<file path="config.mk">
export PLATFORM = ihp-sg13g2
export DESIGN_NAME = dumping_logic_gen2
export DESIGN_NICKNAME = d
export VERILOG_FILES = /design/src/rtl/dumping_logic_gen2.sv
export SDC_FILE = /design/constraint.sdc
export NUM_CORES = 1
export LEC_CHECK = 0
export ABC_CLOCK_PERIOD_IN_PS = 3800
export BUFFER_PORTS_ARGS = -buffer_cell sg13g2_buf_2
export CORE_ASPECT_RATIO = 1.5
export CORE_MARGIN = 30
export CORE_UTILIZATION = 52
export DETAILED_ROUTE_END_ITERATION = 8
export GPL_ROUTABILITY_DRIVEN = 0
export MAX_ROUTING_LAYER = Metal4
export PLACE_DENSITY_LB_ADDON = 0.08
export RECOVER_POWER = 50
export SLEW_MARGIN = 10
export SYNTH_ARGS = -nofsm -noshare
export SYNTH_HDL_FRONTEND = slang
export SYNTH_SLANG_ARGS = --single-unit
</file>
<file path="constraint.sdc">
create_clock -name clk -period 3.8 [get_ports clk]
set_input_delay 0.19 -clock clk [delete_from_list [all_inputs] [get_ports clk]]
set_output_delay 0.19 -clock clk [all_outputs]
set_load 0.01 [all_outputs]
</file>
<file path="src/rtl/dumping_logic_gen2.sv">
// Per-channel dump controller: derives dump timing from code shifts, steps the correlators,
// tracks coherent integration and overwrite state, and queues dump records for a valid/ready consumer.
module dumping_logic_gen2 #(
    parameter int COR_NUM    = 8,
    parameter int COR_W      = $clog2(COR_NUM),
    parameter int DATA_W     = 16,
    parameter int CNT_W      = 16,
    parameter int COH_W      = 5,
    parameter int FIFO_DEPTH = 4
) (
    input  logic                          clk,
    input  logic                          rst,
    input  logic                          overflow,
    input  logic                          shift_code,
    input  logic [COH_W-1:0]              coherent_number,
    input  logic [COR_W-1:0]              ms_cor_index,
    input  logic [CNT_W-1:0]              dump_length,
    input  logic                          dump_count_en,
    input  logic [CNT_W-1:0]              dump_count_i,
    output logic [CNT_W-1:0]              dump_count_o,
    input  logic                          dumping_en,
    input  logic                          dumping_i,
    output logic                          dumping_o,
    input  logic                          current_cor_en,
    input  logic [COR_W-1:0]              current_cor_i,
    output logic [COR_W-1:0]              current_cor_o,
    input  logic                          coherent_count_en,
    input  logic [COH_W-1:0]              coherent_count_i,
    output logic [COH_W-1:0]              coherent_count_o,
    input  logic [DATA_W-1:0]             i_acc,
    input  logic [DATA_W-1:0]             q_acc,
    output logic                          out_valid,
    input  logic                          out_ready,
    output logic [DATA_W-1:0]             out_i,
    output logic [DATA_W-1:0]             out_q,
    output logic [COR_W-1:0]              out_cor,
    output logic                          out_new,
    output logic                          out_ovw,
    output logic                          out_ms,
    output logic                          dumping_valid,
    output logic                          coherent_done,
    output logic                          overwrite_protect,
    output logic                          fifo_overrun,
    output logic [$clog2(FIFO_DEPTH):0]   fifo_level
);

    localparam int PTR_W = $clog2(FIFO_DEPTH);
    localparam int LVL_W = PTR_W + 1;
    localparam int REC_W = 2 * DATA_W + COR_W + 3;
    localparam logic [COR_W-1:0] COR_LAST = COR_W'(COR_NUM - 1);

    typedef struct packed {
        logic [DATA_W-1:0] i;
        logic [DATA_W-1:0] q;
        logic [COR_W-1:0]  cor;
        logic              nw;
        logic              ovw;
        logic              ms;
    } rec_t;

    logic              overflow_d_r;
    logic [CNT_W-1:0]  dump_count_r;
    logic              dumping_r;
    logic [COR_W-1:0]  current_cor_r;
    logic [COH_W-1:0]  coherent_count_r;
    logic              coherent_done_r;
    logic              overwrite_protect_r;
    logic              fifo_overrun_r;
    logic              first_valid_r;
    logic [COR_W-1:0]  first_cor_r;
    logic              armed_r;
    rec_t              mem_r [FIFO_DEPTH];
    logic [PTR_W-1:0]  wr_ptr_r;
    logic [PTR_W-1:0]  rd_ptr_r;
    logic [LVL_W-1:0]  level_r;
    logic              out_valid_r;

    logic              dumping_valid_s;
    logic              last_s;
    logic [CNT_W-1:0]  shift_next_s;
    logic              wrap_s;
    logic [COH_W-1:0]  coh_next_s;
    logic              ovw_s;
    logic              full_s;
    logic              pop_s;
    logic              push_s;
    logic              drop_s;
    logic [LVL_W-1:0]  level_next_s;
    rec_t              push_rec_s;
    rec_t              head_s;

    assign dumping_valid_s = dumping_r & overflow_d_r;
    assign last_s          = dumping_valid_s & (current_cor_r == COR_LAST);
    assign shift_next_s    = dump_count_r + CNT_W'(1);
    // Comparing in CNT_W bits makes dump_length == 0 behave as 2^CNT_W.
    assign wrap_s          = shift_code & (shift_next_s == dump_length);
    assign coh_next_s      = coherent_count_r + COH_W'(1);
    assign ovw_s           = first_valid_r & (first_cor_r == current_cor_r)
                           & (coherent_count_r == {COH_W{1'b0}}) & dumping_valid_s;
    assign full_s          = (level_r == LVL_W'(FIFO_DEPTH));
    assign pop_s           = out_valid_r & out_ready;
    assign push_s          = dumping_valid_s & (~full_s | pop_s);
    assign drop_s          = dumping_valid_s & full_s & ~pop_s;
    assign head_s          = mem_r[rd_ptr_r];

    // Assemble the record captured on a dump
    always_comb begin
        push_rec_s     = {REC_W{1'b0}};
        push_rec_s.i   = i_acc;
        push_rec_s.q   = q_acc;
        push_rec_s.cor = current_cor_r;
        push_rec_s.nw  = (coherent_count_r == {COH_W{1'b0}});
        push_rec_s.ovw = ovw_s | overwrite_protect_r;
        push_rec_s.ms  = (current_cor_r == ms_cor_index);
    end

    // Next FIFO occupancy
    always_comb begin
        level_next_s = level_r;
        case ({push_s, pop_s})
            2'b10:   level_next_s = level_r + LVL_W'(1);
            2'b01:   level_next_s = level_r - LVL_W'(1);
            default: level_next_s = level_r;
        endcase
    end

    // Overflow strobe delay
    always_ff @(posedge clk or posedge rst) begin
        if (rst) overflow_d_r <= 1'b0;
        else     overflow_d_r <= overflow;
    end

    // Dump counter driven by code shifts
    always_ff @(posedge clk or posedge rst) begin
        if (rst)                dump_count_r <= {CNT_W{1'b0}};
        else if (dump_count_en) dump_count_r <= dump_count_i;
        else if (wrap_s)        dump_count_r <= {CNT_W{1'b0}};
        else if (shift_code)    dump_count_r <= shift_next_s;
        else                    dump_count_r <= dump_count_r;
    end

    // Dumping window flag; the end-of-sweep clear beats a same-cycle set
    always_ff @(posedge clk or posedge rst) begin
        if (rst)             dumping_r <= 1'b0;
        else if (dumping_en) dumping_r <= dumping_i;
        else if (last_s)     dumping_r <= 1'b0;
        else if (wrap_s)     dumping_r <= 1'b1;
        else                 dumping_r <= dumping_r;
    end

    // Correlator stepping within a dump
    always_ff @(posedge clk or posedge rst) begin
        if (rst)                  current_cor_r <= {COR_W{1'b0}};
        else if (current_cor_en)  current_cor_r <= current_cor_i;
        else if (last_s)          current_cor_r <= {COR_W{1'b0}};
        else if (dumping_valid_s) current_cor_r <= current_cor_r + COR_W'(1);
        else                      current_cor_r <= current_cor_r;
    end

    // Coherent-period counter and its sticky completion flag
    always_ff @(posedge clk or posedge rst) begin
        if (rst) begin
            coherent_count_r <= {COH_W{1'b0}};
            coherent_done_r  <= 1'b0;
        end else if (coherent_count_en) begin
            coherent_count_r <= coherent_count_i;
            coherent_done_r  <= 1'b0;
        end else begin
            if (last_s)
                coherent_count_r <= (coh_next_s == coherent_number) ? {COH_W{1'b0}} : coh_next_s;
            if (dumping_valid_s && (coh_next_s == coherent_number))
                coherent_done_r <= 1'b1;
        end
    end

    // Overwrite tracking: the first dump after a fill marks where the channel wraps onto itself
    always_ff @(posedge clk or posedge rst) begin
        if (rst) begin
            first_valid_r       <= 1'b0;
            first_cor_r         <= {COR_W{1'b0}};
            armed_r             <= 1'b0;
            overwrite_protect_r <= 1'b0;
            fifo_overrun_r      <= 1'b0;
        end else if (current_cor_en) begin
            first_valid_r       <= 1'b0;
            first_cor_r         <= {COR_W{1'b0}};
            armed_r             <= 1'b1;
            overwrite_protect_r <= 1'b0;
            fifo_overrun_r      <= 1'b0;
        end else begin
            if (armed_r && dumping_valid_s) begin
                first_cor_r   <= current_cor_r;
                first_valid_r <= 1'b1;
                armed_r       <= 1'b0;
            end
            if (ovw_s)  overwrite_protect_r <= 1'b1;
            if (drop_s) fifo_overrun_r      <= 1'b1;
        end
    end

    // Record FIFO storage, pointers and occupancy
    always_ff @(posedge clk or posedge rst) begin
        if (rst) begin
            for (int k = 0; k < FIFO_DEPTH; k++) mem_r[k] <= {REC_W{1'b0}};
            wr_ptr_r    <= {PTR_W{1'b0}};
            rd_ptr_r    <= {PTR_W{1'b0}};
            level_r     <= {LVL_W{1'b0}};
            out_valid_r <= 1'b0;
        end else begin
            if (push_s) begin
                mem_r[wr_ptr_r] <= push_rec_s;
                wr_ptr_r        <= wr_ptr_r + PTR_W'(1);
            end
            if (pop_s) rd_ptr_r <= rd_ptr_r + PTR_W'(1);
            level_r     <= level_next_s;
            out_valid_r <= (level_next_s != {LVL_W{1'b0}});
        end
    end

    assign dump_count_o      = dump_count_r;
    assign dumping_o         = dumping_r;
    assign current_cor_o     = current_cor_r;
    assign coherent_count_o  = coherent_count_r;
    assign dumping_valid     = dumping_valid_s;
    assign coherent_done     = coherent_done_r;
    assign overwrite_protect = overwrite_protect_r;
    assign fifo_overrun      = fifo_overrun_r;
    assign fifo_level        = level_r;
    assign out_valid         = out_valid_r;
    assign out_i             = head_s.i;
    assign out_q             = head_s.q;
    assign out_cor           = head_s.cor;
    assign out_new           = head_s.nw;
    assign out_ovw           = head_s.ovw;
    assign out_ms            = head_s.ms;

endmodule

</file>
==> results of run 1 <==
worst max-delay path, cell delays in order, from the launching register on:
cell and delay, ns:
dfrbpq_1 0.22, buf_1 0.18, nand4_1 0.29, nor4_2 0.30, xnor2_1 0.17, a22oi_1 0.10
or4_1 0.25, buf_1 0.18, o21ai_1 0.08, a22oi_1 0.07, dlygate4sd3_1 0.38
kinds of logic after synthesis:
family	after synthesis	synth area share (%)
AND/OR/NAND/NOR	173	8.879
XOR/XNOR	35	2.878
buffers and inverters	106	5.457
multiplexers	183	23.22
flip-flops	194	53.83
AO/OA/AOI/OAI	103	5.740
sequential cells by signal, indices dropped and copies added, names as in the netlist, 2 cells and up:
name / flops
coherent_count_o: 5
current_cor_o: 3
first_cor_r: 3
mem_r: 152
dump_count_o: 16
fifo_level: 3
rd_ptr_r: 2
wr_ptr_r: 2
how the worst max path moves through the flow:
stage                                    to                   startpoint  cells after the start
6_report       dump_count_o[12]$_DFFE_PP0P_  dump_count_o[5]$_DFFE_PP0P_                     10
3_3_place_gp         mem_r[131]$_DFFE_PP0P_                    out_ready                      8
5_1_grt        dump_count_o[12]$_DFFE_PP0P_  dump_count_o[5]$_DFFE_PP0P_                     10
4_1_cts        dump_count_o[12]$_DFFE_PP0P_  dump_count_o[5]$_DFFE_PP0P_                     10
2_1_floorplan           armed_r$_DFFE_PP0P_                          rst                      1
3_5_place_dp         mem_r[133]$_DFFE_PP0P_                    out_ready                      8
metrics by stage:
stage               power (mW)  setup slack (ns)  utilization [%]  cells
finish                   8.147             1.454            63.34   1070
global route             8.498             1.296            63.34   1070
CTS                      8.223             1.481            62.92   1058
detailed placement       6.329             1.674            56.97    978
global placement         6.259             1.811            56.97    978
floorplan                5.613            0.1117                -    794
final cells by class:
cell class	instances	area, um2
multi-input combinational	494	7189
timing repair buffer	297	2762
clock inverter	2	10.89
sequential	194	9504
fill	1603	12250
clock buffer	49	1504
inverter	34	185.1
power by group through the flow:
stage	Combinational, mW	Sequential [mW]	Clock (mW)
2_1_floorplan	1.47	4.15	0
3_3_place_gp	2.04	4.21	0
3_5_place_dp	2.08	4.25	0
4_1_cts	2.11	4.23	1.88
5_1_grt	2.24	4.29	1.97
6_report	2.06	4.22	1.87
metal layers:
metal / wire [um] / part of all wire [%] / global-route usage [%]
Metal2: 19810 / 55 / 20.41
Metal3: 15370 / 43 / 11.84
Metal4: 663 / 1.9 / 0
Metal5: 0 / 0 / -
layout by cell type, fill, tap and decap left out, types with 3 or more instances in the layout:
master         netlist  final
a21o_1               3      3
a21oi_1             29     29
a221oi_1             4      4
a22oi_1             23     23
and2_1              16     16
and4_1               5      5
buf_1               52    127
buf_16               4     16
buf_2                9    129
buf_8                4     33
dfrbpq_1           194    194
dlygate4sd3_1        0     41
inv_1               34     36
mux2_1             144    144
mux4_1              39     39
nand2_1             39     39
nand2b_1             5      5
nand3_1             14     14
nand4_1              9      9
nor2_1              27     27
nor2b_1             13     13
nor3_1              21     21
nor4_1               8      8
o21ai_1             43     43
or2_1                3      3
or3_1                4      4
or4_1                3      3
xnor2_1             25     25
xor2_1              10     10
==> results by group, run 1 <==
Outcome
  – Failing checks: fanout limit
  – Status: finished with violations

STA
  – Pins over their fanout limit: 1
  – Max Transition Viols Final: 0
  – Worst slew margin: between 70% and 80%
  – Worst Hold Margin: 0.02788 ns
  – Highest Clock Rate: 0.4262 GHz
  – Hold Violations, Final: 0
  – Setup violators final: 0
  – Period minus WS final: ~2.3 ns
  – Setup TNS: 0 ns
  – Slew @ Worst Pin: 0.5840 ns
  – Fin crit share: ~62%
  – Clock Skews: 0.01992 ns
  – RSZ-0062 raised after global routing: no

Floorplanning
  – Die W: 210.5 um
  – Row count: just under 60
  – Die area: ~60,000 um2
  – Initial core utilization: 52.86%
  – Tap Cells: 0
  – Top Ports: roughly 160
  – Die Ht: 285.7 um
  – Core footprint: 33,400 um2

Global routing
  – Largest net degree at the start of global routing: 17
  – Initial antenna violation count: 0
  – GRT Util Overall: between 10% and 20%
  – Vias in the first global route: between 7k and 8k
  – Final global-route overflow total: 0
  – First-pass GRT wire length: approximately 55 mm

Logic synthesis
  – Synth cell types: 34
  – Syn Std Cell Area: 17,660 um2
  – Largest area contributor in the netlist: dfrbpq_1
  – Post-synth net total: 884
  – Cell count after synthesis: 794
  – Cell with the most instances after synthesis: dfrbpq_1
  – Synth top cells by count: dfrbpq_1 (194), mux2_1 (144), buf_1 (52), o21ai_1 (43)
  – Register area share after synthesis: between 50% and 60%
  – Post-synthesis register bit count: 194
  – Largest cells by area after synthesis: dfrbpq_1 (54%), mux2_1 (15%), mux4_1 (8.4%), o21ai_1 (2.2%), buf_1 (2.1%)
  – Commonest register cell after synthesis: dfrbpq_1
  – Share of the synthesized area in the top cell type: 53.83%
  – Syn avg cell area: 22.24 um2
  – Synth warnings: 1

Cells and area
  – Layout cell share with drive strength beyond 1: 16.92%
  – Inserted Diodes: 0
  – Final nets: around 1.2k
  – Layout area overhead: 19.81%
  – Finished Cell Area: about 21,000 um2

Placed design
  – HPWL after DPL: 27.97 mm
  – Placed standard-cell area: 19,030 um2
  – I/O Buffers: 160

Worst setup path
  – R2R Path Start: dump_count_o[5]$_DFFE_PP0P_
  – CP endpoint kind: flop
  – FF-to-FF path depth: 10
  – FF-to-FF End: dump_count_o[12]$_DFFE_PP0P_
  – Critical Path RT: 4.04 ns
  – Critical path startpoint category: flop
  – CP Class: flop to flop
  – Setup slack, reg-to-reg: 1.45 ns
  – Crit path DAT: approximately 2.6 ns
  – Crit-path max FO: 8

Clocking
  – Cts bufs inserted: 49
  – # resized after CTS: 0
  – Clock Tree Root: buf_8
  – CTS tree: built
  – Clk sinks: 194
  – CTS clk-pin slew, worst paths: 0.03 ns
  – Worst skew pair latency: roughly 0.38 ns
  – Clk buf depth: 3
  – CTS H-Tree Depth: 5
  – Post-CTS Setup Bufs: 0
  – # hold bufs at CTS: 29

Route
  – Drt initial violations: 442
  – Drt first pass iters: 5
  – Routed Antenna Nets: 0
  – Avg WL per Cell: 33.49 um
  – Detailed-route via count: 7,008
  – DR vias/cell: 6.550
  – DRC viols: 0
  – Routed wire length: 35.84 mm

Power
  – Clock Power Share: between 20% and 30%
  – Sw Share: 21.53%
  – Gate power share: 25.3%
  – VDD IR-drop max: 6.598 mV
  – Sequential Power Share: 51.8%
  – P_sw: between 1.5 and 2 mW
  – Leakage: 928.7 nW
  – Power Dens Cells: 385.1 nW/um2
  – Cell-internal power: 6.392 mW

Hold path
  – Hold Crit Depth: 3
  – WHS Endpoint: dump_count_o[11]$_DFFE_PP0P_
  – Worst Hold Class: input port to flop
  – Min-delay src: dump_count_i[11]

Job
  – Max-Cap Viols: 0
No activity file was read; power rests on OpenSTA's default activity.
==> inputs of run 2 (changes only) <==
Settings changed: ABC_AREA set to 1, ABC_CLOCK_PERIOD_IN_PS 3800 to 2000, CORE_UTILIZATION 52 to 51.
Clock period 3.8 ns to 2 ns, I/O delays scaled along.
==> results by group, run 2 <==
Clocking
  – Clk buf depth: 3
  – CTS H-Tree Depth: 5
  – Clock Tree Root: buf_8
  – CTS clk-pin slew, worst paths: 0.03 ns
  – Cts bufs inserted: between 40 and 50
  – Clk sinks: 194
  – Worst skew pair latency: 0.37 ns
  – CTS tree: built

Hold path
  – Min-delay src: out_ready
  – Hold Crit Depth: 3
  – Worst Hold Class: input port to flop
  – WHS Endpoint: rd_ptr_r[0]$_DFFE_PP0P_

Logic synthesis
  – Register area share after synthesis: a little under three fifths
  – Post-synthesis register bit count: between 150 and 200
  – Syn Std Cell Area: 17,090 um2
  – Cell with the most instances after synthesis: a21oi_1
  – Syn avg cell area: 15.71 um2
  – Synth cell types: 24
  – Commonest register cell after synthesis: dfrbpq_1
  – Cell count after synthesis: 1,088
  – Share of the synthesized area in the top cell type: 55.62%
  – Post-synth net total: 1,178
  – Largest area contributor in the netlist: dfrbpq_1
  – Synth warnings: 1
  – Largest cells by area after synthesis: dfrbpq_1 (56%), a21oi_1 (12%), nor2_1 (8.0%), nand2_1 (6.6%), a22oi_1 (3.9%)
  – Synth top cells by count: a21oi_1 (226), dfrbpq_1 (194), nor2_1 (188), nand2_1 (155), inv_1 (71)

Worst setup path
  – Setup slack, reg-to-reg: 0.11 ns
  – CP endpoint kind: flop
  – Critical path startpoint category: flop
  – Crit-path max FO: 8
  – R2R Path Start: dump_count_o[0]$_DFFE_PP0P_
  – CP Class: flop to flop
  – Crit path DAT: 2.14 ns
  – Critical Path RT: 2.25 ns
  – FF-to-FF End: dump_count_o[1]$_DFFE_PP0P_
  – FF-to-FF path depth: 16

Power
  – Sequential Power Share: 52.0%
  – Gate power share: between 20 and 25%
  – Power Dens Cells: 699.6 nW/um2
  – Sw Share: ~26%
  – Clock Power Share: 23.2%
  – VDD IR-drop max: 11.95 mV
  – P_sw: 3.921 mW
  – Cell-internal power: approximately 11 mW
  – Leakage: 855.7 nW

STA
  – Worst Hold Margin: approximately 0.029 ns
  – Pins over their fanout limit: 1
  – Period minus WS final: 1.886 ns
  – Highest Clock Rate: 0.5302 GHz
  – Worst slew margin: between 70 and 80%
  – Setup TNS: 0 ns
  – RSZ-0062 raised after global routing: yes
  – Fin crit share: a little over nine tenths
  – Setup violators final: 0
  – Hold Violations, Final: 0
  – Clock Skews: 0.01019 ns
  – Max Transition Viols Final: 0
  – Slew @ Worst Pin: 0.5630 ns

Global routing
  – Vias in the first global route: 8,913
  – Initial antenna violation count: 0
  – First-pass GRT wire length: approximately 59 mm
  – Largest net degree at the start of global routing: 17
  – GRT Util Overall: 11.67%
  – Final global-route overflow total: 0

Route
  – Drt first pass iters: 4
  – Drt initial violations: 358
  – Routed wire length: ~38 mm
  – Avg WL per Cell: 26.03 um
  – DR vias/cell: 5.803
  – Detailed-route via count: 8,385
  – Routed Antenna Nets: 0
  – DRC viols: 0

Floorplanning
  – Die Ht: 284.2 um
  – Top Ports: 161
  – Die W: 209.5 um
  – Initial core utilization: 51.50%
  – Row count: 59
  – Tap Cells: 0
  – Core footprint: 33,190 um2
  – Die area: 59,530 um2

Placed design
  – I/O Buffers: between 150 and 200
  – HPWL after DPL: 28.51 mm
  – Placed Instances: approximately 1.3k

Cells and area
  – Final nets: 1,535
  – Layout area overhead: 27.94%
  – Largest Register: mem_r
  – Most frequent cells in the layout: a21oi_1 (226), dfrbpq_1 (191), nor2_1 (188), buf_2 (155), buf_1 (149)
  – Fin util: between 60 and 70%
  – Layout cell share with drive strength beyond 1: 17.37%
  – Inserted Diodes: 0
  – Most common cell after layout, fill and taps aside: a21oi_1
  – Largest register FFs: 152
  – Post-route insts no fill: 1,445

Job
  – Max-Cap Viols: 0

Outcome
  – Failing checks: fanout limit
  – Status: finished with violations
run 2: per-stage QoR:
stage          power [mW]  worst slack (ns)  area (um2)
2_1_floorplan       10.11           0.02076       17090
5_1_grt             16.16           -0.1133       21870
3_5_place_dp        11.75           0.04766       19180
6_report            15.30            0.1139       21870
3_3_place_gp        11.66           0.09530       19180
4_1_cts             15.43           0.03949       21750
run 2: worst max path at each step:
stage | start | slack [ns] | cells after the start | end
CTS | dump_count_o[2]$_DFFE_PP0P_ | 0.04 | 15 | dump_count_o[1]$_DFFE_PP0P_
finish | dump_count_o[0]$_DFFE_PP0P_ | 0.11 | 16 | dump_count_o[1]$_DFFE_PP0P_
global placement | dump_count_o[2]$_DFFE_PP0P_ | 0.1 | 15 | dump_count_o[6]$_DFFE_PP0P_
detailed placement | dump_count_o[2]$_DFFE_PP0P_ | 0.05 | 15 | dump_count_o[8]$_DFFE_PP0P_
floorplan | rst | 0.02 | 1 | armed_r$_DFFE_PP0P_
global route | dump_count_o[0]$_DFFE_PP0P_ | -0.11 | 16 | dump_count_o[1]$_DFFE_PP0P_
run 2: area by class of cell:
class | instances | area (um2)
Fill cell | 1692 | 11320
Sequential cell | 194 | 9509
Multi-Input combinational cell | 749 | 6633
Timing Repair Buffer | 380 | 3821
Clock buffer | 49 | 1504
Inverter | 71 | 386.5
Clock inverter | 2 | 10.89
run 2: power groups by stage:
stage               clock [mW]  sequential, mW  combinational [mW]
finish                    3.55            7.95                3.80
global route              3.76            8.06                4.33
CTS                       3.60            7.96                3.88
detailed placement           0            7.99                3.77
global placement             0            7.96                3.69
floorplan                    0            7.85                2.27
run 2: logic make-up after synthesis:
family | synth area share (%)
compound gates | 16.70
xor+xnor | 2.548
buf+inv | 5.808
flops | 55.62
mux | 0.8495
simple gates | 18.48
run 2: critical path, stage by stage (launching register included):
cell      delay [ns]
dfrbpq_2        0.20
nand3_1         0.12
nor3_2          0.14
nand4_1         0.17
nor3_2          0.15
nand3_1         0.13
buf_1           0.11
nor2_1          0.06
nand2_1         0.06
nand2_2         0.04
xnor2_1         0.09
nor2b_2         0.11
nand3_1         0.11
buf_8           0.12
buf_16          0.08
nand2_2         0.03
nand2_2         0.04
run 2: timing repair:
action / in CTS / in global routing
endpoints found under the setup margin: 0 / 18
endpoints found under the hold margin: 159 / 0
resized for setup: 0 / 20
hold buffers: 65 / 0
setup buffers: 0 / 8
run 2: metal layers:
layer | wire (um) | GRT usage (%)
Metal3 | 16360 | 13.11
Metal2 | 20660 | 21.47
Metal5 | 0 | -
Metal4 | 585 | 0
==> inputs of run 3 (changes only) <==
Settings changed: CORE_MARGIN 30 to unset.
==> results by group, run 3 (synthesized netlist as in run 2, its figures left out) <==
Job
  – Max-Cap Viols: 0

STA
  – Worst Hold Margin: 0.02666 ns
  – Hold Violations, Final: 0
  – Fin crit share: 95.14%
  – Period minus WS final: 1.903 ns
  – Setup violators final: 0
  – RSZ-0062 raised after global routing: yes
  – Pins over their fanout limit: 1
  – Fin worst setup slack: 0.09718 ns
  – Highest Clock Rate: between 0.5 and 0.6 GHz
  – Setup TNS: 0 ns
  – Max Transition Viols Final: 0
  – Worst slew margin: about nine tenths
  – Clock Skews: between 0.01 and 0.015 ns
  – Slew @ Worst Pin: 0.2958 ns

Power
  – Power Dens Cells: 700.3 nW/um2
  – Leakage: 828.0 nW
  – VDD IR-drop max: 19.05 mV
  – PnR Total Power: 15.26 mW

Floorplanning
  – Core footprint: 32,620 um2
  – Row count: 58
  – Top Ports: 161
  – Die Ht: 259.2 um
  – Initial core utilization: 52.39%
  – Die area: around 48,000 um2
  – Tap Cells: 0
  – Die W: 184.5 um

Clocking
  – Clk sinks: 194
  – CTS H-Tree Depth: 5
  – Worst skew pair latency: 0.37 ns
  – CTS clk-pin slew, worst paths: 0.03 ns
  – Clock Tree Root: buf_8
  – CTS tree: built
  – Cts bufs inserted: 49
  – Clk buf depth: 3

Hold path
  – Min-delay src: out_ready
  – WHS Endpoint: rd_ptr_r[0]$_DFFE_PP0P_
  – Worst Hold Class: input port to flop
  – Hold Crit Depth: 3

Cells and area
  – Inserted Diodes: 0
  – Fin util: 66.79%
  – Largest register FFs: 152
  – Largest Register: mem_r
  – Final nets: 1,535
  – Post-route insts no fill: 1,445
  – Most frequent cells in the layout: a21oi_1 (226), dfrbpq_1 (192), nor2_1 (188), buf_1 (157), nand2_1 (151)
  – Finished Cell Area: 21,790 um2
  – Layout area overhead: 27.50%
  – Layout cell share with drive strength beyond 1: 16.33%
  – Most common cell after layout, fill and taps aside: a21oi_1
  – Filler Cell Count: 1,623

Route
  – Routed Antenna Nets: 0
  – Routed wire length: 35.18 mm
  – Detailed-route via count: between 8k and 9k
  – Drt initial violations: 354
  – DR vias/cell: 5.787
  – Avg WL per Cell: 24.35 um
  – DRC viols: 0
  – Drt first pass iters: 4

Worst setup path
  – Critical path's most frequent cell: nand2_1
  – Crit path max-delay cell type: dfrbpq_2
  – Crit-path max FO: 5
  – Top delay family on crit path: simple AND/OR/NAND/NOR gates
  – Critical path startpoint category: flop
  – Crit path cell chain: nand3_1, nor3_2, nand4_1, nor3_2, nand3_1, nor3_2, nand3_1, nand2_1, nand2_1, nand2_1, nand3_1, buf_8, buf_8, nand2_1, nand2_1
  – CP Class: flop to flop
  – FF-to-FF End: dump_count_o[15]$_DFFE_PP0P_
  – Worst path max stage delay: 0.20 ns
  – CP endpoint kind: flop
  – Critical Path RT: 2.25 ns
  – FF-to-FF path depth: 15
  – R2R Path Start: dump_count_o[0]$_DFFE_PP0P_
  – Crit path buffers/inverters: 2
  – Crit path DAT: 2.15 ns
  – Setup slack, reg-to-reg: 0.1 ns

Global routing
  – First-pass GRT wire length: 56.56 mm
  – GRT Util Overall: 13.90%
  – Vias in the first global route: 8,822
  – Largest net degree at the start of global routing: 17
  – Initial antenna violation count: 0
  – Final global-route overflow total: 0

Placed design
  – I/O Buffers: 160
  – Pre-CTS setup slack: 0.06204 ns
  – HPWL after DPL: 26.57 mm
  – Placed standard-cell area: 19,110 um2
  – Placed Instances: roughly 1.3k

Outcome
  – Status: finished with violations
  – Failing checks: fanout limit
## run 3: cell types whose count changed in the layout (fill, tap and decap cells not counted), moves of 3 or more
cell | previous run | this run
nand2_1 | 145 | 151
buf_1 | 149 | 157
buf_2 | 155 | 149
nand2_2 | 28 | 22
buf_8 | 42 | 39
## run 3: per-layer routing
layer	vias to the layer above	global-route usage [%]	wire length [um]
Metal1	4483	-	-
Metal2	3798	25.76	19540
Metal3	81	15.49	15270
Metal4	0	0	373
Metal5	-	-	0
## run 3: how the worst max path moves through the flow
stage / startpoint / end / cells past startpoint
3_3_place_gp: dump_count_o[2]$_DFFE_PP0P_ / dump_count_o[6]$_DFFE_PP0P_ / 15
2_1_floorplan: rst / armed_r$_DFFE_PP0P_ / 1
5_1_grt: dump_count_o[0]$_DFFE_PP0P_ / dump_count_o[5]$_DFFE_PP0P_ / 15
4_1_cts: dump_count_o[2]$_DFFE_PP0P_ / dump_count_o[6]$_DFFE_PP0P_ / 15
3_5_place_dp: dump_count_o[2]$_DFFE_PP0P_ / dump_count_o[6]$_DFFE_PP0P_ / 15
6_report: dump_count_o[0]$_DFFE_PP0P_ / dump_count_o[15]$_DFFE_PP0P_ / 15
## run 3: cell type report
cell class / count / area [um2] / area share, %
clock inverters: 2 / 10.89 / 0.04996
multi-input cells: 749 / 6612 / 30.34
repair buffers: 380 / 3769 / 17.30
flip-flops and latches: 194 / 9507 / 43.63
inverters: 71 / 386.5 / 1.774
clock buffers: 49 / 1504 / 6.903
## run 3: worst reg2reg max path, stage by stage, from the launching register on
cell      delay (ns)
dfrbpq_2        0.20
nand3_1         0.11
nor3_2          0.15
nand4_1         0.17
nor3_2          0.16
nand3_1         0.17
nor3_2          0.15
nand3_1         0.16
nand2_1         0.06
nand2_1         0.05
nand2_1         0.04
nand3_1         0.10
buf_8           0.12
buf_8           0.08
nand2_1         0.03
nand2_1         0.04
## run 3: repair_timing
| item | in CTS | in global routing |
|---|---|---|
| endpoints found under the hold margin | 161 | 0 |
| endpoints found under the setup margin | 0 | 17 |
| setup buffers | 0 | 9 |
| gates resized for setup | 0 | 10 |
| hold buffers | 65 | 0 |
## run 3: power breakdown
part / internal [mW] / switching, mW
Clock: 2.38 / 1.19
Sequential: 7.38 / 0.571
Combinational: 1.60 / 2.15
Total: 11.4 / 3.90
